Note: the PDK is modified. The flow below ran on ASAP7 with modified .lib files, in which the cells' delays, pin capacitances and power were randomly rescaled. The results are therefore not those of the original ASAP7. The other PDK files (.lef, .gds, wire RC) are unchanged.

[src/rtl/text_scanout_if.sv]
// Bus bundle between the text scanout engine and its VRAM, font ROM,
// cursor comparator and video sink.
interface text_scanout_if;
  logic [11:0] vram_addr;
  logic [7:0]  vram_data;
  logic [11:0] font_addr;
  logic [7:0]  font_data;
  logic [6:0]  char_x;
  logic [4:0]  char_y;
  logic        cursor_active;
  logic        hsync;
  logic        vsync;
  logic        de;
  logic        pixel;

  modport master (
    output vram_addr, font_addr,
    output char_x, char_y,
    output hsync, vsync, de, pixel,
    input  vram_data, font_data,
    input  cursor_active
  );

  modport slave (
    input  vram_addr, font_addr,
    input  char_x, char_y,
    input  hsync, vsync, de, pixel,
    output vram_data, font_data,
    output cursor_active
  );
endinterface

[src/rtl/text_scanout.sv]
// 80x30 text-mode scanout: VRAM -> font ROM -> serialised pixels,
// with aligned syncs and a blinking two-row underline cursor.
module text_scanout #(
  parameter int H_ACTIVE     = 640,
  parameter int H_FP         = 16,
  parameter int H_SYNC       = 96,
  parameter int H_BP         = 48,
  parameter int V_ACTIVE     = 480,
  parameter int V_FP         = 10,
  parameter int V_SYNC       = 2,
  parameter int V_BP         = 33,
  parameter int BLINK_FRAMES = 30
) (
  input  logic           clk,
  input  logic           reset,
  text_scanout_if.master bus
);
  localparam int H_TOTAL = H_ACTIVE + H_FP + H_SYNC + H_BP;
  localparam int V_TOTAL = V_ACTIVE + V_FP + V_SYNC + V_BP;
  localparam logic [9:0] H_LAST = 10'(H_TOTAL - 1);
  localparam logic [9:0] V_LAST = 10'(V_TOTAL - 1);
  localparam logic [9:0] H_ACT  = 10'(H_ACTIVE);
  localparam logic [9:0] V_ACT  = 10'(V_ACTIVE);
  localparam logic [9:0] HS_BEG = 10'(H_ACTIVE + H_FP);
  localparam logic [9:0] HS_END = 10'(H_ACTIVE + H_FP + H_SYNC - 1);
  localparam logic [9:0] VS_BEG = 10'(V_ACTIVE + V_FP);
  localparam logic [9:0] VS_END = 10'(V_ACTIVE + V_FP + V_SYNC - 1);
  localparam int FW = (BLINK_FRAMES > 1) ? $clog2(BLINK_FRAMES) : 1;
  localparam logic [FW-1:0] F_LAST = FW'(BLINK_FRAMES - 1);

  logic [9:0]    hc_q, hc_d, vc_q, vc_d;
  logic [FW-1:0] frame_q, frame_d;
  logic          blink_q, blink_d;

  logic       act1_q, act1_d, act2_q, act2_d;
  logic [3:0] grow1_q, grow1_d, grow2_q, grow2_d;
  logic [2:0] bit1_q, bit1_d, bit2_q, bit2_d;
  logic       cur1_q, cur1_d, cur2_q, cur2_d;
  logic       hs1_q, hs1_d, hs2_q, hs2_d;
  logic       vs1_q, vs1_d, vs2_q, vs2_d;

  logic hsync_q, hsync_d, vsync_q, vsync_d;
  logic de_q, de_d, pixel_q, pixel_d;

  logic       active;
  logic [6:0] col;
  logic [4:0] row;
  logic       glyph_bit;
  logic       cursor_on;

  always_comb begin
    hc_d    = (hc_q == H_LAST) ? 10'd0 : hc_q + 10'd1;
    vc_d    = vc_q;
    frame_d = frame_q;
    blink_d = blink_q;
    if (hc_q == H_LAST) begin
      vc_d = (vc_q == V_LAST) ? 10'd0 : vc_q + 10'd1;
      if (vc_q == V_LAST) begin
        frame_d = (frame_q == F_LAST) ? '0 : frame_q + FW'(1);
        blink_d = (frame_q == F_LAST) ? ~blink_q : blink_q;
      end
    end
  end

  // Stage 0: cell position drives both VRAM and the cursor comparator
  always_comb begin
    active        = (hc_q < H_ACT) && (vc_q < V_ACT);
    col           = active ? hc_q[9:3] : 7'd0;
    row           = active ? vc_q[8:4] : 5'd0;
    bus.char_x    = col;
    bus.char_y    = row;
    bus.vram_addr = {row, col};
  end

  always_comb begin
    act1_d  = active;
    grow1_d = vc_q[3:0];
    bit1_d  = hc_q[2:0];
    cur1_d  = bus.cursor_active;
    hs1_d   = !((hc_q >= HS_BEG) && (hc_q <= HS_END));
    vs1_d   = !((vc_q >= VS_BEG) && (vc_q <= VS_END));
  end

  // Stage 1: VRAM data is back; blanking cycles present a zero ROM address
  assign bus.font_addr = act1_q ? {bus.vram_data, grow1_q} : 12'd0;

  always_comb begin
    act2_d  = act1_q;
    grow2_d = grow1_q;
    bit2_d  = bit1_q;
    cur2_d  = cur1_q;
    hs2_d   = hs1_q;
    vs2_d   = vs1_q;
  end

  // Stage 2: glyph bit plus underline overlay
  always_comb begin
    glyph_bit = bus.font_data[3'd7 - bit2_q];
    cursor_on = cur2_q & blink_q & (grow2_q >= 4'd14);
    de_d      = act2_q;
    pixel_d   = act2_q & (glyph_bit | cursor_on);
    hsync_d   = hs2_q;
    vsync_d   = vs2_q;
  end

  always_ff @(posedge clk or posedge reset) begin
    if (reset) begin
      hc_q    <= '0;
      vc_q    <= '0;
      frame_q <= '0;
      blink_q <= 1'b1;
      act1_q  <= 1'b0;
      act2_q  <= 1'b0;
      grow1_q <= '0;
      grow2_q <= '0;
      bit1_q  <= '0;
      bit2_q  <= '0;
      cur1_q  <= 1'b0;
      cur2_q  <= 1'b0;
      hs1_q   <= 1'b1;
      hs2_q   <= 1'b1;
      vs1_q   <= 1'b1;
      vs2_q   <= 1'b1;
      hsync_q <= 1'b1;
      vsync_q <= 1'b1;
      de_q    <= 1'b0;
      pixel_q <= 1'b0;
    end else begin
      hc_q    <= hc_d;
      vc_q    <= vc_d;
      frame_q <= frame_d;
      blink_q <= blink_d;
      act1_q  <= act1_d;
      act2_q  <= act2_d;
      grow1_q <= grow1_d;
      grow2_q <= grow2_d;
      bit1_q  <= bit1_d;
      bit2_q  <= bit2_d;
      cur1_q  <= cur1_d;
      cur2_q  <= cur2_d;
      hs1_q   <= hs1_d;
      hs2_q   <= hs2_d;
      vs1_q   <= vs1_d;
      vs2_q   <= vs2_d;
      hsync_q <= hsync_d;
      vsync_q <= vsync_d;
      de_q    <= de_d;
      pixel_q <= pixel_d;
    end
  end

  assign bus.hsync = hsync_q;
  assign bus.vsync = vsync_q;
  assign bus.de    = de_q;
  assign bus.pixel = pixel_q;
endmodule

[src/flat_wrapper.sv]
// flat-port wrapper written by rule: the top's interface ports become plain ports
module text_scanout_flat 
#(
  parameter int H_ACTIVE     = 640,
  parameter int H_FP         = 16,
  parameter int H_SYNC       = 96,
  parameter int H_BP         = 48,
  parameter int V_ACTIVE     = 480,
  parameter int V_FP         = 10,
  parameter int V_SYNC       = 2,
  parameter int V_BP         = 33,
  parameter int BLINK_FRAMES = 30
)
  (clk, reset, bus_vram_addr, bus_font_addr, bus_char_x, bus_char_y, bus_hsync, bus_vsync, bus_de, bus_pixel, bus_vram_data, bus_font_data, bus_cursor_active);
  text_scanout_if bus_i ();
  input  logic clk;
  input  logic reset;
  output wire logic [$bits(bus_i.vram_addr)-1:0] bus_vram_addr;
  output wire logic [$bits(bus_i.font_addr)-1:0] bus_font_addr;
  output wire logic [$bits(bus_i.char_x)-1:0] bus_char_x;
  output wire logic [$bits(bus_i.char_y)-1:0] bus_char_y;
  output wire logic [$bits(bus_i.hsync)-1:0] bus_hsync;
  output wire logic [$bits(bus_i.vsync)-1:0] bus_vsync;
  output wire logic [$bits(bus_i.de)-1:0] bus_de;
  output wire logic [$bits(bus_i.pixel)-1:0] bus_pixel;
  input wire logic [$bits(bus_i.vram_data)-1:0] bus_vram_data;
  input wire logic [$bits(bus_i.font_data)-1:0] bus_font_data;
  input wire logic [$bits(bus_i.cursor_active)-1:0] bus_cursor_active;
  assign bus_vram_addr = bus_i.vram_addr;
  assign bus_font_addr = bus_i.font_addr;
  assign bus_char_x = bus_i.char_x;
  assign bus_char_y = bus_i.char_y;
  assign bus_hsync = bus_i.hsync;
  assign bus_vsync = bus_i.vsync;
  assign bus_de = bus_i.de;
  assign bus_pixel = bus_i.pixel;
  assign bus_i.vram_data = bus_vram_data;
  assign bus_i.font_data = bus_font_data;
  assign bus_i.cursor_active = bus_cursor_active;
  text_scanout #(.H_ACTIVE(H_ACTIVE), .H_FP(H_FP), .H_SYNC(H_SYNC), .H_BP(H_BP), .V_ACTIVE(V_ACTIVE), .V_FP(V_FP), .V_SYNC(V_SYNC), .V_BP(V_BP), .BLINK_FRAMES(BLINK_FRAMES)) u_core (.clk(clk), .reset(reset), .bus(bus_i));
endmodule
[config.mk]
export PLATFORM = asap7
export DESIGN_NAME = text_scanout_flat
export DESIGN_NICKNAME = d
export VERILOG_FILES = /design/src/rtl/text_scanout_if.sv /design/src/rtl/text_scanout.sv /design/src/flat_wrapper.sv
export SDC_FILE = /design/constraint.sdc
export NUM_CORES = 1
export LEC_CHECK = 0
export BUFFER_PORTS_ARGS = -buffer_cell BUFx4_ASAP7_75t_R
export CAP_MARGIN = 20
export CORE_MARGIN = 1
export CORE_UTILIZATION = 61
export CORNER = TC
export CTS_BUF_LIST = BUFx4_ASAP7_75t_R BUFx8_ASAP7_75t_R
export DETAILED_ROUTE_END_ITERATION = 10
export GPL_ROUTABILITY_DRIVEN = 0
export PLACE_DENSITY = 0.95
export REMOVE_ABC_BUFFERS = 1
export SLEW_MARGIN = 20
export SYNTH_ARGS = -nofsm -noshare
export SYNTH_HDL_FRONTEND = slang
export SYNTH_SLANG_ARGS = --single-unit
export TC_NLDM_LIB_FILES = /design/modified/asap7sc7p5t_AO_RVT_TT_nldm_211120.lib /design/modified/asap7sc7p5t_INVBUF_RVT_TT_nldm_220122.lib /design/modified/asap7sc7p5t_OA_RVT_TT_nldm_211120.lib /design/modified/asap7sc7p5t_SIMPLE_RVT_TT_nldm_211120.lib /design/modified/asap7sc7p5t_SEQ_RVT_TT_nldm_220123.lib
[constraint.sdc]
# times in ps, capacitances in fF
create_clock -name clk -period 717 [get_ports clk]
set_input_delay 35.85 -clock clk [delete_from_list [all_inputs] [get_ports clk]]
set_output_delay 35.85 -clock clk [all_outputs]
set_load 1 [all_outputs]
[asap7_excerpts/config.mk]
# From asap7/config.mk (excerpt)
# A value set with ?= is a default, which the design's own settings replace.
export DONT_USE_CELLS          = *x1p*_ASAP7* *xp*_ASAP7*
export DONT_USE_CELLS          += SDF* ICG*
export IO_PLACER_H             ?= M4
export IO_PLACER_V             ?= M5
export PLACE_DENSITY ?= 0.60
export MIN_ROUTING_LAYER       ?= M2
export MIN_CLK_ROUTING_LAYER   ?= M4
export MAX_ROUTING_LAYER       ?= M7
[asap7_excerpts/tech.lef]
# From asap7/lef/asap7_tech_1x_201209.lef (excerpt)
LAYER M2
  TYPE ROUTING ;
  DIRECTION HORIZONTAL ;
  WIDTH 0.018 ;
  PITCH 0.045 0.036 ;
END M2
LAYER M3
  TYPE ROUTING ;
  DIRECTION VERTICAL ;
  PITCH 0.036 ;
  WIDTH 0.018 ;
END M3
LAYER M4
  TYPE ROUTING ;
  DIRECTION HORIZONTAL ;
  PITCH 0.048 ;
  WIDTH 0.024 ;
END M4
LAYER M5
  TYPE ROUTING ;
  DIRECTION VERTICAL ;
  PITCH 0.048 ;
  WIDTH 0.024 ;
END M5
LAYER M6
  TYPE ROUTING ;
  DIRECTION HORIZONTAL ;
  PITCH 0.064 ;
  WIDTH 0.032 ;
END M6
LAYER M7
  TYPE ROUTING ;
  DIRECTION VERTICAL ;
  PITCH 0.064 ;
  WIDTH 0.032 ;
  TYPE ROUTING ;
  DIRECTION VERTICAL ;
END M7
# From asap7/lef/asap7sc7p5t_28_R_1x_220121a.lef (excerpt)
SITE asap7sc7p5t
  CLASS CORE ;
  SIZE 0.054 BY 0.270 ;
END asap7sc7p5t
[asap7_excerpts/setRC.tcl]
# From asap7/setRC.tcl (excerpt)
# kohm/um and fF/um, for estimates until the routed wires are extracted.
set_layer_rc -layer M2 -resistance 4.62311E-02 -capacitance 1.84542E-01
set_layer_rc -layer M3 -resistance 3.63251E-02 -capacitance 1.53955E-01
set_layer_rc -layer M4 -resistance 2.03083E-02 -capacitance 1.89434E-01
set_layer_rc -layer M5 -resistance 1.93005E-02 -capacitance 1.71593E-01
set_layer_rc -layer M6 -resistance 1.18619E-02 -capacitance 1.76146E-01
set_layer_rc -layer M7 -resistance 1.25311E-02 -capacitance 1.47030E-01
set_wire_rc -signal -resistance 3.23151E-02 -capacitance 1.73323E-01
set_wire_rc -clock -resistance 5.13971E-02 -capacitance 1.44549E-01
[asap7_excerpts/modified/cells.lib]
/* Modified .lib (not the original ASAP7 values) */
/* An excerpt, not the whole library; the values are the modified ones that the flow read. It holds,
   for a selection of cell families, the type with the most total area after synthesis (run 1). It
   also covers part of the worst setup path after layout (run 1). Some of that path's arcs have
   their delay table, with only the index points near the path's slews and loads. Where several
   tables fit an arc's edges, the slowest sets its delay; tables that set no delay on this path are
   left out. The other tables are samples, cut to their first index points. All files have the units
   and conditions of the first. Everything else is left out. */
/* /design/modified/asap7sc7p5t_AO_RVT_TT_nldm_211120.lib (modified) */
library (asap7sc7p5t_AO_RVT_TT_nldm_211120) {
  delay_model : table_lookup;
  capacitive_load_unit (1,ff);
  leakage_power_unit : "1pW";
  time_unit : "1ps";
  voltage_unit : "1V";
  nom_voltage : 0.7;
  lu_table_template (delay_template_7x7_x1) {
    variable_1 : input_net_transition;
    variable_2 : total_output_net_capacitance;
  }
  cell (AO21x1_ASAP7_75t_R) {
    area : 0.08748;
    leakage_power () {
      value : 206.266;
    }
    pin (Y) {
      direction : output;
      function : "(A1 * A2) + (B)";
      timing () {
        related_pin : "A1";
        timing_sense : positive_unate;
        timing_type : combinational;
        cell_rise (delay_template_7x7_x1) {
          index_1 ("5, 10");
          index_2 ("0.72, 1.44, 2.88");
          values ( \
            "12.9579, 15.5013, 20.1227", \
            "13.819, 16.361, 20.9783" \
          );
        }
      }
    }
    pin (A1) {
      direction : input;
      capacitance : 0.67279;
    }
    pin (A2) {
      direction : input;
      capacitance : 0.689724;
    }
    pin (B) {
      direction : input;
      capacitance : 0.690592;
    }
  }
}
/* /design/modified/asap7sc7p5t_INVBUF_RVT_TT_nldm_220122.lib (modified) */
library (asap7sc7p5t_INVBUF_RVT_TT_nldm_211120) {
  lu_table_template (delay_template_7x7_x1) {
    variable_1 : input_net_transition;
    variable_2 : total_output_net_capacitance;
  }
  power_lut_template (power_template_7x7_x1) {
    variable_1 : input_transition_time;
    variable_2 : total_output_net_capacitance;
  }
  cell (BUFx2_ASAP7_75t_R) {
    area : 0.0729;
    leakage_power () {
      value : 249.66;
    }
    pin (Y) {
      direction : output;
      function : "A";
      timing () {
        related_pin : "A";
        timing_sense : positive_unate;
        timing_type : combinational;
        cell_rise (delay_template_7x7_x1) {
          index_1 ("5, 10");
          index_2 ("1.44, 2.88");
          values ( \
            "14.5682, 17.4205", \
            "16.0975, 18.8898" \
          );
        }
      }
    }
    pin (A) {
      direction : input;
      capacitance : 0.59305;
    }
  }
  cell (INVx1_ASAP7_75t_R) {
    area : 0.04374;
    leakage_power () {
      value : 54.2283;
    }
    pin (Y) {
      direction : output;
      function : "!A";
      timing () {
        related_pin : "A";
        timing_sense : negative_unate;
        timing_type : combinational;
        cell_rise (delay_template_7x7_x1) {
          index_1 ("5, 10, 20");
          index_2 ("0.72, 1.44");
          values ( \
            "6.90715, 9.84125", \
            "8.69936, 11.6159", \
            "11.5932, 15.2686" \
          );
        }
      }
      internal_power () {
        related_pin : "A";
        rise_power (power_template_7x7_x1) {
          index_1 ("5, 10, 20");
          index_2 ("0.72, 1.44");
          values ( \
            "0.207895, 0.213334", \
            "0.198765, 0.203897", \
            "0.195564, 0.198808" \
          );
        }
      }
    }
    pin (A) {
      direction : input;
      capacitance : 0.818305;
    }
  }
}
/* /design/modified/asap7sc7p5t_OA_RVT_TT_nldm_211120.lib (modified) */
library (asap7sc7p5t_OA_RVT_TT_nldm_211120) {
  lu_table_template (delay_template_7x7_x1) {
    variable_1 : input_net_transition;
    variable_2 : total_output_net_capacitance;
  }
  cell (OAI21x1_ASAP7_75t_R) {
    area : 0.11664;
    leakage_power () {
      value : 302.584;
    }
    pin (Y) {
      direction : output;
      function : "(!A1 * !A2) + (!B)";
      timing () {
        related_pin : "A1";
        timing_sense : negative_unate;
        timing_type : combinational;
        cell_rise (delay_template_7x7_x1) {
          index_1 ("5, 10, 20");
          index_2 ("0.72, 1.44");
          values ( \
            "12.5012, 15.9495", \
            "14.3368, 17.8197", \
            "18.1442, 21.8078" \
          );
        }
      }
    }
    pin (A1) {
      direction : input;
      capacitance : 1.03453;
    }
    pin (A2) {
      direction : input;
      capacitance : 0.885822;
    }
    pin (B) {
      direction : input;
      capacitance : 1.16314;
    }
  }
}
/* /design/modified/asap7sc7p5t_SIMPLE_RVT_TT_nldm_211120.lib (modified) */
library (asap7sc7p5t_SIMPLE_RVT_TT_nldm_211120) {
  lu_table_template (delay_template_7x7_x1) {
    variable_1 : input_net_transition;
    variable_2 : total_output_net_capacitance;
  }
  power_lut_template (power_template_7x7_x1) {
    variable_1 : input_transition_time;
    variable_2 : total_output_net_capacitance;
  }
  cell (AND2x2_ASAP7_75t_R) {
    area : 0.08748;
    leakage_power () {
      value : 259.13;
    }
    pin (Y) {
      direction : output;
      function : "(A * B)";
      timing () {
        related_pin : "A";
        timing_sense : positive_unate;
        timing_type : combinational;
        cell_rise (delay_template_7x7_x1) {
          index_1 ("5, 10, 20");
          index_2 ("1.44, 2.88");
          values ( \
            "21.1913, 25.099", \
            "22.5123, 26.4082", \
            "25.0299, 28.9191" \
          );
        }
      }
    }
    pin (A) {
      direction : input;
      capacitance : 0.546158;
    }
    pin (B) {
      direction : input;
      capacitance : 0.594744;
    }
  }
  cell (NAND2x1_ASAP7_75t_R) {
    area : 0.08748;
    leakage_power () {
      value : 168.786;
    }
    pin (Y) {
      direction : output;
      function : "(!A) + (!B)";
      timing () {
        related_pin : "A";
        timing_sense : negative_unate;
        timing_type : combinational;
        cell_rise (delay_template_7x7_x1) {
          index_1 ("5, 10, 20");
          index_2 ("0.72, 1.44, 2.88");
          values ( \
            "12.4525, 16.0096, 22.9474", \
            "14.511, 18.1848, 25.0994", \
            "18.9008, 22.5054, 29.5057" \
          );
        }
      }
    }
    pin (A) {
      direction : input;
      capacitance : 0.950576;
    }
    pin (B) {
      direction : input;
      capacitance : 0.950718;
    }
  }
  cell (NOR2x1_ASAP7_75t_R) {
    area : 0.08748;
    leakage_power () {
      value : 146.072;
    }
    pin (Y) {
      direction : output;
      function : "(!A * !B)";
      timing () {
        related_pin : "A";
        timing_sense : negative_unate;
        timing_type : combinational;
        cell_rise (delay_template_7x7_x1) {
          index_1 ("5, 10, 20");
          index_2 ("0.72, 1.44");
          values ( \
            "11.1104, 14.469", \
            "12.9104, 16.2955", \
            "15.7682, 19.535" \
          );
        }
      }
    }
    pin (A) {
      direction : input;
      capacitance : 1.1015;
    }
    pin (B) {
      direction : input;
      capacitance : 1.1189;
    }
  }
  cell (OR3x1_ASAP7_75t_R) {
    area : 0.08748;
    leakage_power () {
      value : 164.973;
    }
    pin (Y) {
      direction : output;
      function : "(A) + (B) + (C)";
    }
    pin (A) {
      direction : input;
      capacitance : 0.567849;
    }
    pin (B) {
      direction : input;
      capacitance : 0.53094;
    }
    pin (C) {
      direction : input;
      capacitance : 0.531214;
    }
  }
  cell (OR5x1_ASAP7_75t_R) {
    area : 0.11664;
    pin (Y) {
      direction : output;
      function : "(A) + (B) + (C) + (D) + (E)";
      timing () {
        related_pin : "D";
        timing_sense : positive_unate;
        timing_type : combinational;
        cell_fall (delay_template_7x7_x1) {
          index_1 ("20, 40");
          index_2 ("11.52, 23.04");
          values ( \
            "104.025, 147.147", \
            "108.043, 151.145" \
          );
        }
      }
      timing () {
        related_pin : "E";
        timing_sense : positive_unate;
        timing_type : combinational;
        cell_fall (delay_template_7x7_x1) {
          index_1 ("40, 80, 160");
          index_2 ("1.44, 2.88, 5.76, 11.52");
          values ( \
            "63.4893, 71.7039, 85.1032, 108.295", \
            "69.0615, 77.3909, 90.9135, 114.2", \
            "76.3359, 84.9131, 98.7491, 122.48" \
          );
        }
      }
    }
    pin (A) {
      direction : input;
      capacitance : 0.495995;
    }
    pin (B) {
      direction : input;
      capacitance : 0.45088;
    }
    pin (C) {
      direction : input;
      capacitance : 0.449286;
    }
    pin (D) {
      direction : input;
      capacitance : 0.449891;
    }
    pin (E) {
      direction : input;
      capacitance : 0.485706;
    }
  }
  cell (TIEHIx1_ASAP7_75t_R) {
    area : 0.04374;
    leakage_power () {
      value : 1.80628;
    }
    pin (H) {
      direction : output;
      function : "1";
    }
  }
  cell (XOR2x2_ASAP7_75t_R) {
    area : 0.16038;
    leakage_power () {
      value : 327.834;
    }
    pin (Y) {
      direction : output;
      function : "(A * !B) + (!A * B)";
      timing () {
        related_pin : "B";
        timing_sense : negative_unate;
        timing_type : combinational;
        when : "A";
        cell_rise (delay_template_7x7_x1) {
          index_1 ("10, 20, 40");
          index_2 ("1.44, 2.88");
          values ( \
            "42.1581, 46.8206", \
            "46.4195, 51.0813", \
            "53.6473, 58.3901" \
          );
        }
      }
      internal_power () {
        related_pin : "B";
        when : "!A";
        rise_power (power_template_7x7_x1) {
          index_1 ("5, 10, 20");
          index_2 ("1.44, 2.88");
          values ( \
            "0.178253, 0.183828", \
            "0.17573, 0.181613", \
            "0.173221, 0.178459" \
          );
        }
      }
    }
    pin (A) {
      direction : input;
      capacitance : 0.828753;
    }
    pin (B) {
      direction : input;
      capacitance : 0.874828;
    }
  }
}
/* /design/modified/asap7sc7p5t_SEQ_RVT_TT_nldm_220123.lib (modified) */
library (asap7sc7p5t_SEQ_RVT_TT_nldm_220123) {
  lu_table_template (delay_template_7x7) {
    variable_1 : input_net_transition;
    variable_2 : total_output_net_capacitance;
  }
  power_lut_template (passive_power_template_7x1) {
    variable_1 : input_transition_time;
  }
  cell (DFFASRHQNx1_ASAP7_75t_R) {
    area : 0.37908;
    leakage_power () {
      value : 530.941;
    }
    pin (QN) {
      direction : output;
      function : "IQN";
      timing () {
        related_pin : "CLK";
        timing_sense : non_unate;
        timing_type : rising_edge;
        cell_fall (delay_template_7x7) {
          index_1 ("20, 40");
          index_2 ("2.88, 5.76");
          values ( \
            "78.0907, 92.5967", \
            "84.2118, 98.7222" \
          );
        }
      }
    }
    pin (CLK) {
      direction : input;
      capacitance : 0.592511;
      internal_power () {
        when : "(!D * !RESETN * !SETN * !QN)";
        rise_power (passive_power_template_7x1) {
          index_1 ("5, 10, 20");
          values ( \
            "0.280365, 0.277313, 0.272189" \
          );
        }
      }
    }
    pin (D) {
      direction : input;
      capacitance : 0.718949;
    }
    pin (RESETN) {
      direction : input;
      capacitance : 0.946931;
    }
    pin (SETN) {
      direction : input;
      capacitance : 1.3817;
    }
    ff (IQN,IQNN) {
      clear : "!SETN";
      clocked_on : "CLK";
      next_state : "!D";
      preset : "!RESETN";
    }
  }
}
Results with the modified .lib:
**Word level (Yosys, flattened, before mapping)**

Index checks and enable logic that the tools add are counted.

- Add/subtract/negate cells: 4
- Order comparisons: 8
- Equal/unequal tests: 3
- Muxes and demuxes: 8
- Bitwise logic cells: 5
- Reduce and logical (&&, ||, !) cells: 7

Operator list:

| operator | number |
|---|---|
| $add A10 B1 Y10 const B | 2 |
| $eq A10 B10 Y1 const B | 2 |
| $mux W10 | 2 |
| $mux W12 | 1 |
| $ge A10 B10 Y1 const B | 1 |
| $ge A10 B9 Y1 const B | 1 |
| $le A10 B10 Y1 const B | 1 |
| $le A10 B9 Y1 const B | 1 |
| $lt A10 B10 Y1 const B | 1 |
| $lt A10 B9 Y1 const B | 1 |
| $mux W5 | 2 |
| $mux W7 | 1 |
| $add A5 B1 Y5 const B | 1 |
| $eq A5 B5 Y1 const B | 1 |
| $ge A4 B4 Y1 const B | 1 |
| $lt A3 B4 Y1 const B | 1 |
| $and A1 B1 Y1 | 3 |
| $bmux W1 S3 | 1 |
| $logic_and A1 B1 Y1 | 3 |
| $reduce_and A3 Y1 | 1 |
| $sub A3 B3 Y3 const A | 1 |
| $logic_not A1 Y1 | 2 |
| $reduce_and A2 Y1 | 1 |
| $mux W1 | 1 |
| other kinds (2) | 2 |

- Bits in registers: 52
- Output and inout port bits: 40

**Longest topological paths before layout**

Gate-level depths: netlist (run 1).

- Word-level depth: 5
- Depth in mapped cells: 7
- Gate-level depth less buffers: 4

**Least setup slack after synthesis (run 1)**

OpenSTA, ideal clock, no wires.

- Path kind: reg2reg
- From: register u_core.hc_q[4]
- To: register u_core.vc_q[7]
- Data arrival time: 330.4 ps
- Required time: 693.7 ps
- Path slack: 363.3 ps
- Cell stages (with the launch flop): 6
- Period minus slack after synthesis: 353.7 ps
- Cells stage by stage: DFFASRHQNx1 > OR5x1 > OR5x1 > BUFx3 > OR5x1 > XOR2x2

- Longest elaborated chain between the ends: 1

Ends and longest elaborated chain:

| what | line | source |
|---|---|---|
| start, declared | text_scanout.sv:31 | `logic [9:0] hc_q, hc_d, vc_q, vc_d;` |
| start signal, assigned | text_scanout.sv:108 | `hc_q <= '0;` |
| start signal, assigned | text_scanout.sv:129 | `hc_q <= hc_d;` |
| $eq A10 B10 Y1 | text_scanout.sv:56 | `if (hc_q == H_LAST) begin` |
| end signal, assigned | text_scanout.sv:130 | `vc_q <= vc_d;` |
| end, declared | text_scanout.sv:31 |  |

No other way between the ends.
A chain may end at the register's enable or synchronous reset.

**Worst setup path in the final report (run 1)**

- From: register u_core.hc_q[4]
- To: register u_core.frame_q[0]

- Longest elaborated chain between the ends: 2

Ends and longest elaborated chain:

| what | line | source |
|---|---|---|
| $eq A10 B10 Y1 | text_scanout.sv:56 |  |
| $reduce_and A2 Y1 (no line) | -- |  |
| end signal, assigned | text_scanout.sv:131 | `frame_q <= frame_d;` |
| end, declared | text_scanout.sv:32 | `logic [FW-1:0] frame_q, frame_d;` |

No other way between the ends.

**Use of the excerpt's cells after synthesis (run 1)**

Instances and area:

| cell type | number | total area (µm²) |
|---|---|---|
| DFFASRHQNx1 | 51 | 19.333 |
| INVx1 | 41 | 1.793 |
| XOR2x2 | 10 | 1.604 |
| NOR2x1 | 18 | 1.575 |
| BUFx2 | 20 | 1.458 |
| AND2x2 | 15 | 1.312 |
| OR3x1 | 12 | 1.050 |
| OR5x1 | 9 | 1.050 |
| OAI21x1 | 7 | 0.816 |
| NAND2x1 | 7 | 0.612 |
| AO21x1 | 5 | 0.437 |
| TIEHIx1 | 1 | 0.044 |
| types not in the excerpt (15) | 42 | 5.205 |
| total | 238 | 36.290 |

**Worst setup path after layout (run 1), arc by arc**

Loads are pin plus wire capacitance. Wire resistance can move a delay away from a plain table lookup.

- Path kind: reg2reg
- Clock arrival at the launching flip-flop: 52.3 ps

Arc by arc:

| cell type | pins | edge in and out | input wire delay (ps) | input transition (ps) | fanout | load (fF) | arc delay (ps) | output arrival (ps) |
|---|---|---|---|---|---|---|---|---|
| DFFASRHQNx1 | CLK to QN | rise to fall | 0.0 | 29.5 | 6 | 5.66 | 94.8 | 147.1 |
| OR5x1 | E to Y | fall to fall | 0.2 | 61.7 | 4 | 3.11 | 75.7 | 223.1 |
| OR5x1 | D to Y | fall to fall | 0.1 | 38.7 | 19 | 16.09 | 121.9 | 345.0 |
| OR3x1 | A to Y | fall to fall | 3.4 | 144.1 | 4 | 3.16 | 72.2 | 420.7 |
| XOR2x2 | B to Y | fall to rise | 0.2 | 35.1 | 1 | 0.75 | 49.6 | 470.5 |

- Data arrival time: 470.5 ps
- Required time: 751.4 ps
- Path slack: 280.9 ps

Results with the modified .lib:
==> results.cfg, run 1 <==
[global_route]
grt_pass1_vias = 2285
grt_first_pass_wirelength_um = 1008
track_usage_pct = 8.021
grt_overflow = 0
grt_max_degree = 52

[yosys]
synth_cell_types = 27
syn_area_um2 = 36.29
synth.avg_cell_area_um2 = 0.1525
synth-seq-area-share_pct = 53.27
ys.warnings.count = 1
synth-seq-cells = 51
postSynthCellCount = 238

[critical_path]
critical_path.startpoint = u_core.hc_q[4]$_DFF_PP0_
worst_ep_arrival_time_ps = 471
crit_family = simple AND/OR/NAND/NOR gates
path_buf_inv = 0
crit_path_max_fanout = 19
critPathCaptureType = flop
crit_required_ps = 751
cpMaxStageDelayCell = OR5x1
critPathMaxStageDelay_ps = 122
r2r-start = u_core.hc_q[4]$_DFF_PP0_
crit_chain = OR5x1, OR5x1, OR3x1, XOR2x2
worstSetupStartpointType = flop
cpMostUsedCell = OR5x1
path_class = reg2reg
reg2reg_slack_ps = 281

[finish]
layout.nets = 353
area_growth_pct = 25.23
n_antenna_cell = 0
fin_util_pct = 78.40
fillers = 283
layout-drive-gt1-share_pct = 31.34
final_area_um2 = 45.45

[floorplan]
initial_core_util_pct = 62.60
pin_count = 59
core_um2 = 57.97
rows = 28
die_w_um = 9.713
dieArea_um2 = 94.34
chipHeight_um = 9.713

[placed_design]
post_dp_cell_area_um2 = 44.50
place_hpwl_um = 474.5
dp_slack_ps = 286.7
io_buffers = 58

[clock_tree]
path_clk_slew_ps = 30
cts-root-buf = BUFx4
cts_buffers = 5
htree_levels = 2
clkSinkCount = 51
clock_path_buffers = 2
clkLatencyLatePin_ps = 53
cts_tree = done

[power_and_ir_drop]
internal_power_uw = 83.12
p_per_area_mw_per_mm2 = 2732
swShare_pct = 33.02
leakage_nw = 62.15
clkPwrFrac_pct = 44.5
ir_worst_vdd_mv = 1.001
total_power_uw = 124.2
p_sw_uw = 41.00
seqPwrFrac_pct = 46.2
p_comb_share_pct = 9.3

[job]
cap_violations = 0

[min_path]
hp-class = in2reg
min-delay-start = bus_cursor_active

[sta]
fmax_ghz = 2.293
fin_skew_ps = 4.877
drv_slew = 0
setup_viol_count_final = 0
relSlewSlack_pct = 42.91
period_minus_slack_ps = 436.1
period_share_pct = 60.83
finalHoldViolCount = 0
finalSetupTns_ps = 0
worstMarginPinSlew_ps = 182.7
rsz0062_at_grt = no
layout_setup_ws_ps = 280.9

[outcome]
status = complete, no violations

[drt]
routed-via-count = 2348
ant_nets = 0
drt_drc_violations_left = 0
drt_iter0_drc = 38
wl_per_cell_um = 1.550
vias_per_cell = 6.005
dr.pass1.iters = 4
wl_um = 606
-- kinds of logic (layout without fill, tap and decap cells) --
kind of cell	count (synthesis)	count (layout)	synth area share (%)
xor gates and xnor gates	13	13	5.745
AOI/OAI and AO/OA	22	22	7.955
other	1	51	0.1205
DFF	51	51	53.27
buffers and inverters	63	110	9.442
and+or+nand+nor	88	88	23.46
-- registers in the layout, summed over array words and instances, names as in the netlist, 3 cells and up --
register and flops:
u_core.hc_q 10, u_core.vc_q 10, u_core.frame_q 5, u_core.grow1_q 4, u_core.bit1_q 3, u_core.bit2_q 3, u_core.grow2_q 3
-- metrics by stage --
step / cells / hold WS (ps)
after CTS: 391 / 12.22
after global placement: 381 / 44.48
after detailed placement: 381 / 44.76
final: 391 / 12.77
after floorplan: 266 / 24.64
after global routing: 391 / 11.30
-- metal layers --
layer / part of all wire (%) / vias to the layer above / GRT usage (%) / routed length, um
M3: 51 / 146 / 16.21 / 309
M6: 0 / 2 / 0 / 0
M1: - / 902 / - / -
M2: 35 / 1269 / 17.46 / 210
M5: 3.5 / 2 / 2.639 / 21
M7: 0 / - / 0 / 0
M4: 11 / 27 / 2.995 / 65
-- layout make-up --
cell class / instances / area, um^2 / area share [%]
tie cells: 51 / 2.231 / 4.909
clock buffers: 5 / 0.5103 / 1.123
clock inverters: 3 / 0.2916 / 0.6416
well taps: 56 / 1.633 / 3.593
repair buffers: 61 / 6.153 / 13.54
flip-flops and latches: 51 / 19.33 / 42.54
inverters: 41 / 1.808 / 3.978
multi-input cells: 123 / 13.49 / 29.68
-- Yosys cell counts, drive strengths merged --
master | n | area [um^2]
NAND3 | 2 | 0.3208
AOI211 | 2 | 0.3499
OR3 | 12 | 1.050
OR2 | 2 | 0.1750
NAND2 | 7 | 0.6124
OA31 | 2 | 0.4374
AO211 | 1 | 0.2333
TIEHI | 1 | 0.04374
OR4 | 7 | 0.7144
INV | 41 | 1.793
AO21 | 5 | 0.4374
XOR2 | 10 | 1.604
AND5 | 4 | 0.4666
AND4 | 3 | 0.3062
NOR3 | 2 | 0.3208
XNOR2 | 3 | 0.4811
OA211 | 2 | 0.2333
OAI22 | 1 | 0.1458
DFFASRHQN | 51 | 19.33
OAI21 | 7 | 0.8165
AND2 | 15 | 1.312
OR5 | 9 | 1.050
AND3 | 7 | 0.6124
BUF | 22 | 1.633
NOR2 | 18 | 1.575
AOI21 | 2 | 0.2333
-- power groups by stage --
| stage | registers, mW | logic (mW) | clock network, mW |
|---|---|---|---|
| after detailed placement | 0.0594 | 0.0112 | 0 |
| after floorplan | 0.0595 | 0.00579 | 0 |
| after CTS | 0.0574 | 0.0115 | 0.0556 |
| after global placement | 0.0594 | 0.0111 | 0 |
| final | 0.0574 | 0.0115 | 0.0552 |
| after global routing | 0.0574 | 0.0121 | 0.0576 |
-- worst register-to-register path: cells and delay by family, from the launching register on --
family | cells | stage delay (ps)
xor+xnor | 1 | 50
flops | 1 | 95
simple gates | 3 | 274
-- final timing paths --
check	to	cells after the start
min	u_core.cur1_q$_DFF_PP0_	3
max in group asynchronous	u_core.bus.vsync$_DFF_PP1_	3
min in group asynchronous	u_core.bit2_q[0]$_DFF_PP0_	3
max	u_core.frame_q[0]$_DFFE_PP0P_	4
max reg2reg	u_core.frame_q[0]$_DFFE_PP0P_	4
min reg2reg	u_core.hs2_q$_DFF_PP1_	1
-- timing repair --
item,4_1_cts,5_1_grt
setup endpoints to repair,0,0
hold buffers,2,0
resized for setup,0,0
endpoints found under the hold margin,1,0
setup buffers,0,0
-- layout by cell type, fill, tap and decap left out, types with 4 or more instances in the layout --
cell	n
AND2x2	15
AND3x1	7
AND5x1	4
AO21x1	5
BUFx4	63
DFFASRHQNx1	51
INVx1	40
NAND2x1	7
NOR2x1	18
OAI21x1	7
OR3x1	12
OR4x1	7
OR5x1	9
TIEHIx1	51
XOR2x2	10
(Power assumes the default switching activity.)
==> run 2: changes to the inputs <==
--- a/config.mk
+++ b/config.mk
@@ -8,12 +8,12 @@
 export BUFFER_PORTS_ARGS = -buffer_cell BUFx4_ASAP7_75t_R
 export CAP_MARGIN = 20
 export CORE_MARGIN = 1
-export CORE_UTILIZATION = 61
+export CORE_UTILIZATION = 57
 export CORNER = TC
 export CTS_BUF_LIST = BUFx4_ASAP7_75t_R BUFx8_ASAP7_75t_R
 export DETAILED_ROUTE_END_ITERATION = 10
 export GPL_ROUTABILITY_DRIVEN = 0
-export PLACE_DENSITY = 0.95
+export PLACE_DENSITY = 0.93
 export REMOVE_ABC_BUFFERS = 1
 export SLEW_MARGIN = 20
 export SYNTH_ARGS = -nofsm -noshare
==> constraint.sdc (replaced) <==
# times in ps, capacitances in fF
create_clock -name clk -period 438 [get_ports clk]
set_input_delay 21.9 -clock clk [delete_from_list [all_inputs] [get_ports clk]]
set_output_delay 21.9 -clock clk [all_outputs]
set_load 1 [all_outputs]
Results with the modified .lib:
==> run 2 against run 1 <==
Compared with the run above: cell area increased by 0.87%; clock power up 64%; worst hold slack got worse by 9.8 ps; first-iteration DRC count shrank 29%; critical path depth unchanged; final cell count increased by 1.5%; critical endpoint unchanged; maximum frequency is 15% higher.
==> results.cfg, run 2 (synthesis results as in run 1) <==
[drt]
ant_nets = 0
wl_per_cell_um = 1.506
dr.pass1.iters = 3
drt_iter0_drc = 27
vias_per_cell = 5.955
routed-via-count = 2364
drt_drc_violations_left = 0
wl_um = 598

[clock_tree]
clkSinkCount = 51
cts-root-buf = BUFx4
htree_levels = 2
clkLatencyLatePin_ps = 52
path_clk_slew_ps = 29
cts_buffers = 5
clock_path_buffers = 2
postCtsSetupRepairBufs = 0
cts_tree = done

[critical_path]
path_class = reg2reg
worstSetupStartpointType = flop
worst_ep_arrival_time_ps = 414
crit_required_ps = 472
critPathCaptureType = flop
crit_path_max_fanout = 11

[sta]
finalHoldViolCount = 0
setup_viol_count_final = 0
layout_setup_ws_ps = 58.12
worstMarginPinSlew_ps = 182.8
period_minus_slack_ps = 379.9
hold_ws_ps = 2.973
fmax_ghz = 2.632
relSlewSlack_pct = 42.86
fin_skew_ps = 4.105
finalSetupTns_ps = 0
rsz0062_at_grt = no
drv_slew = 0
period_share_pct = 86.73

[global_route]
grt_overflow = 0
use_m3_pct = 15.57
busiest_layer = M2
grt_first_pass_wirelength_um = 995
track_usage_pct = 7.653
grt_pass1_vias = 2245
m2_usage_pct = 16.04
grt_use_m4_pct = 3.574
grt_max_degree = 33

[job]
cap_violations = 0

[finish]
fillers = 309
area_growth_pct = 26.31
layout-drive-gt1-share_pct = 32.15
multi_input_area_um2 = 13.49
final_area_um2 = 45.84
final_common_cell = BUFx4
layoutNonFillerInstCount = 397
n_antenna_cell = 0
mostFrequentLayoutCells = 63 x BUFx4, 51 x DFFASRHQNx1, 51 x TIEHIx1
seqCellArea_um2 = 19.33
layout.nets = 357
fin_util_pct = 73.75
reg_top3 = u_core.hc_q (10), u_core.vc_q (10), u_core.frame_q (5)

[placed_design]
io_buffers = 58
dp_slack_ps = 61.69
dp_cells = 386
place_hpwl_um = 461.6
post_dp_cell_area_um2 = 44.82

[power_and_ir_drop]
total_power_uw = 203.3
ir_worst_vdd_mv = 1.445
clkPwrFrac_pct = 44.4
leakage_nw = 63.39
seqPwrFrac_pct = 46.2
internal_power_uw = 136.2
p_comb_share_pct = 9.3
p_per_area_mw_per_mm2 = 4435
p_sw_uw = 67.03
swShare_pct = 32.97

[floorplan]
initial_core_util_pct = 58.39
chipHeight_um = 9.979
die_w_um = 9.979
dieArea_um2 = 99.58
pin_count = 59
rows = 29
core_um2 = 62.15

[outcome]
status = complete, no violations

[min_path]
hp-class = in2async
run 2: changes by cell type in the layout (fill, tap and decap cells not counted), sizes merged:
cell | previous run | this run
BUF | 66 | 70
run 2: final timing paths:
check	slack [ps]	depth (start not counted)	from	endpoint
max	58	4	u_core.hc_q[0]$_DFF_PP0_	u_core.frame_q[0]$_DFFE_PP0P_
min	3	2	reset	u_core.frame_q[1]$_DFFE_PP0P_
max reg2reg	58	4	u_core.hc_q[0]$_DFF_PP0_	u_core.frame_q[0]$_DFFE_PP0P_
min reg2reg	48	1	u_core.hs1_q$_DFF_PP1_	u_core.hs2_q$_DFF_PP1_
max in group asynchronous	335	3	reset	u_core.hc_q[7]$_DFF_PP0_
min in group clk	13	4	bus_cursor_active	u_core.cur1_q$_DFF_PP0_
run 2: routing by layer:
layer / wire length (um) / vias up
M6: 0 / 0
M1: - / 910
M4: 77 / 20
M7: 0 / -
M2: 205 / 1284
M5: 21 / 0
M3: 294 / 150
run 2: layout make-up:
class / count / share of cell area, %
well taps: 58 / 3.690
flip-flops and latches: 51 / 42.18
clock inverters: 3 / 0.6361
clock buffers: 5 / 1.113
multi-input cells: 123 / 29.42
inverters: 41 / 3.944
repair buffers: 65 / 14.15
tie cells: 51 / 4.866
run 2: power by group through the flow:
| stage | Clock (mW) | Sequential (mW) | Combinational, mW |
|---|---|---|---|
| after global placement | 0 | 0.0972 | 0.0182 |
| after global routing | 0.0948 | 0.0940 | 0.0199 |
| after floorplan | 0 | 0.0973 | 0.00946 |
| final | 0.0903 | 0.0940 | 0.0190 |
| after CTS | 0.0910 | 0.0940 | 0.0189 |
| after detailed placement | 0 | 0.0972 | 0.0184 |
run 2: what timing repair did:
item | in CTS | in global routing
hold buffers | 3 | 0
endpoints found under the setup margin | 0 | 0
endpoints found under the hold margin | 1 | 0
gates resized for setup | 0 | 0
run 2: worst max-delay path: stages (launching register included):
cell	delay (ps)
DFFASRHQNx1	89
OR5x1	69
OR5x1	92
OR3x1	61
XOR2x2	50
==> run 3: changes to the inputs <==
--- a/config.mk
+++ b/config.mk
@@ -14,8 +14,8 @@
 export DETAILED_ROUTE_END_ITERATION = 10
 export GPL_ROUTABILITY_DRIVEN = 0
 export PLACE_DENSITY = 0.93
+export RECOVER_POWER = 100
 export REMOVE_ABC_BUFFERS = 1
-export SLEW_MARGIN = 20
 export SYNTH_ARGS = -nofsm -noshare
 export SYNTH_HDL_FRONTEND = slang
 export SYNTH_SLANG_ARGS = --single-unit
==> constraint.sdc (replaced) <==
# times in ps, capacitances in fF
create_clock -name clk -period 438 [get_ports clk]
set_input_delay 87.6 -clock clk [delete_from_list [all_inputs] [get_ports clk]]
set_output_delay 87.6 -clock clk [all_outputs]
set_load 1 [all_outputs]
Results with the modified .lib:
==> run 3 against run 2 <==
Compared with the run above: the flow now finishes with violations (max-slew violations); non-clock buffer count up 1; register-to-register slack about the same; critical path depth up 1; combinational power down 3%; clock skew up 0.46 ps; power down 2.7%; worst hold slack better by 32 ps; global-route usage about the same; sequential power about the same; critical endpoint is now bus_char_x[3]; largest cell class unchanged.
==> results.cfg, run 3 (synthesis results as in run 1) <==
[outcome]
status = finished, violations left
failed_checks = max-slew violations

[floorplan]
dieArea_um2 = 99.58
initial_core_util_pct = 58.39
pin_count = 59
rows = 29
die_w_um = 9.979
core_um2 = 62.15
chipHeight_um = 9.979

[critical_path]
critPathMaxStageDelay_ps = 85
worstSetupStartpointType = flop
crit_chain = OR4x1, NAND3x1, BUFx3, NOR2x1, BUFx4
cpMaxStageDelayCell = DFFASRHQNx1
crit_path_max_fanout = 9
crit_required_ps = 350
path_class = reg2out
worst_ep_arrival_time_ps = 337
worstRegToRegCells = 4
critPathCaptureType = output pin

[finish]
reg_top3 = u_core.hc_q (10), u_core.vc_q (10), u_core.frame_q (5)
mostFrequentLayoutCells = 63 x BUFx4, 51 x DFFASRHQNx1, 51 x TIEHIx1
final_area_um2 = 45.87
area_growth_pct = 26.39
n_antenna_cell = 0
layout.nets = 358
layout-drive-gt1-share_pct = 32.06
fin_util_pct = 73.80
final_common_cell = BUFx4

[global_route]
track_usage_pct = 7.624
grt_pass1_vias = 2274
grt_overflow = 0
grt_max_degree = 37
grt_first_pass_wirelength_um = 988

[sta]
period_share_pct = 96.83
setup_viol_count_final = 0
relSlewSlack_pct = -25.99
drv_slew = 37
rsz0062_at_grt = no
worstMarginPinSlew_ps = 403.2
hold_ws_ps = 35.13
fmax_ghz = 2.358
fin_skew_ps = 4.569
finalSetupTns_ps = 0
finalHoldViolCount = 0
period_minus_slack_ps = 424.1

[power_and_ir_drop]
ir_worst_vdd_mv = 1.553
leakage_nw = 64.22
p_per_area_mw_per_mm2 = 4312

[placed_design]
post_dp_cell_area_um2 = 44.82
io_buffers = 58
place_hpwl_um = 460.6

[drt]
routed-via-count = 2378
wl_per_cell_um = 1.487
wl_um = 592
dr.pass1.iters = 4
drt_drc_violations_left = 0
ant_nets = 0
drt_iter0_drc = 55
vias_per_cell = 5.975

[clock_tree]
clkLatencyLatePin_ps = 53
path_clk_slew_ps = 29
holdBufCountCts = 0
cts_buffers = 5
htree_levels = 2
clock_path_buffers = 2
clkSinkCount = 51
cts_tree = done
cts-root-buf = BUFx4

[min_path]
whs_path_depth = 1
hp-class = in2reg

[job]
cap_violations = 0
==> run 3: cell count changes in the layout (fill, tap and decap cells not counted) <==
| cell | before | now |
|---|---|---|
| BUFx2 | 3 | 2 |
| BUFx3 | 4 | 6 |
| INVx1 | 40 | 41 |
| INVx2 | 1 | 0 |
| INVx3 | 0 | 2 |
| INVx5 | 2 | 0 |
==> run 3: repair_timing <==
| item | 4_1_cts | 5_1_grt |
|---|---|---|
| gates resized for setup | 0 | 0 |
| endpoints found under the setup margin | 0 | 18 |
| setup buffers | 0 | 4 |
==> run 3: routing by layer <==
layer  track usage, %  part of all wire, %  wire [um]  vias up
M7                  0                    0          0        -
M3              14.91                   48        285      152
M2              16.46                   35        207     1294
M6                  0                    0          0        0
M1                  -                    -          -      912
M4              3.287                   13         75       20
M5              2.871                  4.1         24        0
==> run 3: area by class of cell <==
class,instances,area [um^2]
clock buffer,5,0.5103
clock inverter,3,0.2333
fill,304,16.29
inverter,41,1.793
multi-input combinational,123,13.49
sequential,51,19.33
tap,58,1.691
tie,51,2.231
timing repair buffer,66,6.590
==> run 3: report_power, final <==
group | leakage (nW) | internal, mW | switching (mW)
Combinational | 47.5 | 0.00890 | 0.00945
Sequential | 15.4 | 0.0939 | 0.000130
Clock | 1.36 | 0.0312 | 0.0542
==> run 3: critical path: cells and delay by family, from the launching register on <==
family / cells / cell delay, ps
buf+inv: 2 / 66
simple gates: 3 / 130
flops: 1 / 85
==> run 3: through the flow <==
stage / total power, mW / setup WS, ps / instances
after floorplan: 0.1068 / 31.48 / 266
after global routing: 0.2038 / 1.639 / 398
after detailed placement: 0.1156 / 60.16 / 386
final: 0.1978 / 13.90 / 398
after CTS: 0.1987 / 3.092 / 394
after global placement: 0.1154 / 67.49 / 386
==> run 3: final timing paths <==
kind	startpoint	end	slack [ps]
max	u_core.vc_q[5]$_DFFE_PP0P_	bus_char_x[3]	14
max reg2reg	u_core.hc_q[0]$_DFF_PP0_	u_core.vc_q[7]$_DFFE_PP0P_	58
min in group asynchronous	reset	u_core.bus.de$_DFF_PP0_	134
min	bus_cursor_active	u_core.cur1_q$_DFF_PP0_	35
min reg2reg	u_core.bit1_q[1]$_DFF_PP0_	u_core.bit2_q[1]$_DFF_PP0_	48
max in group asynchronous	reset	u_core.bit1_q[1]$_DFF_PP0_	142
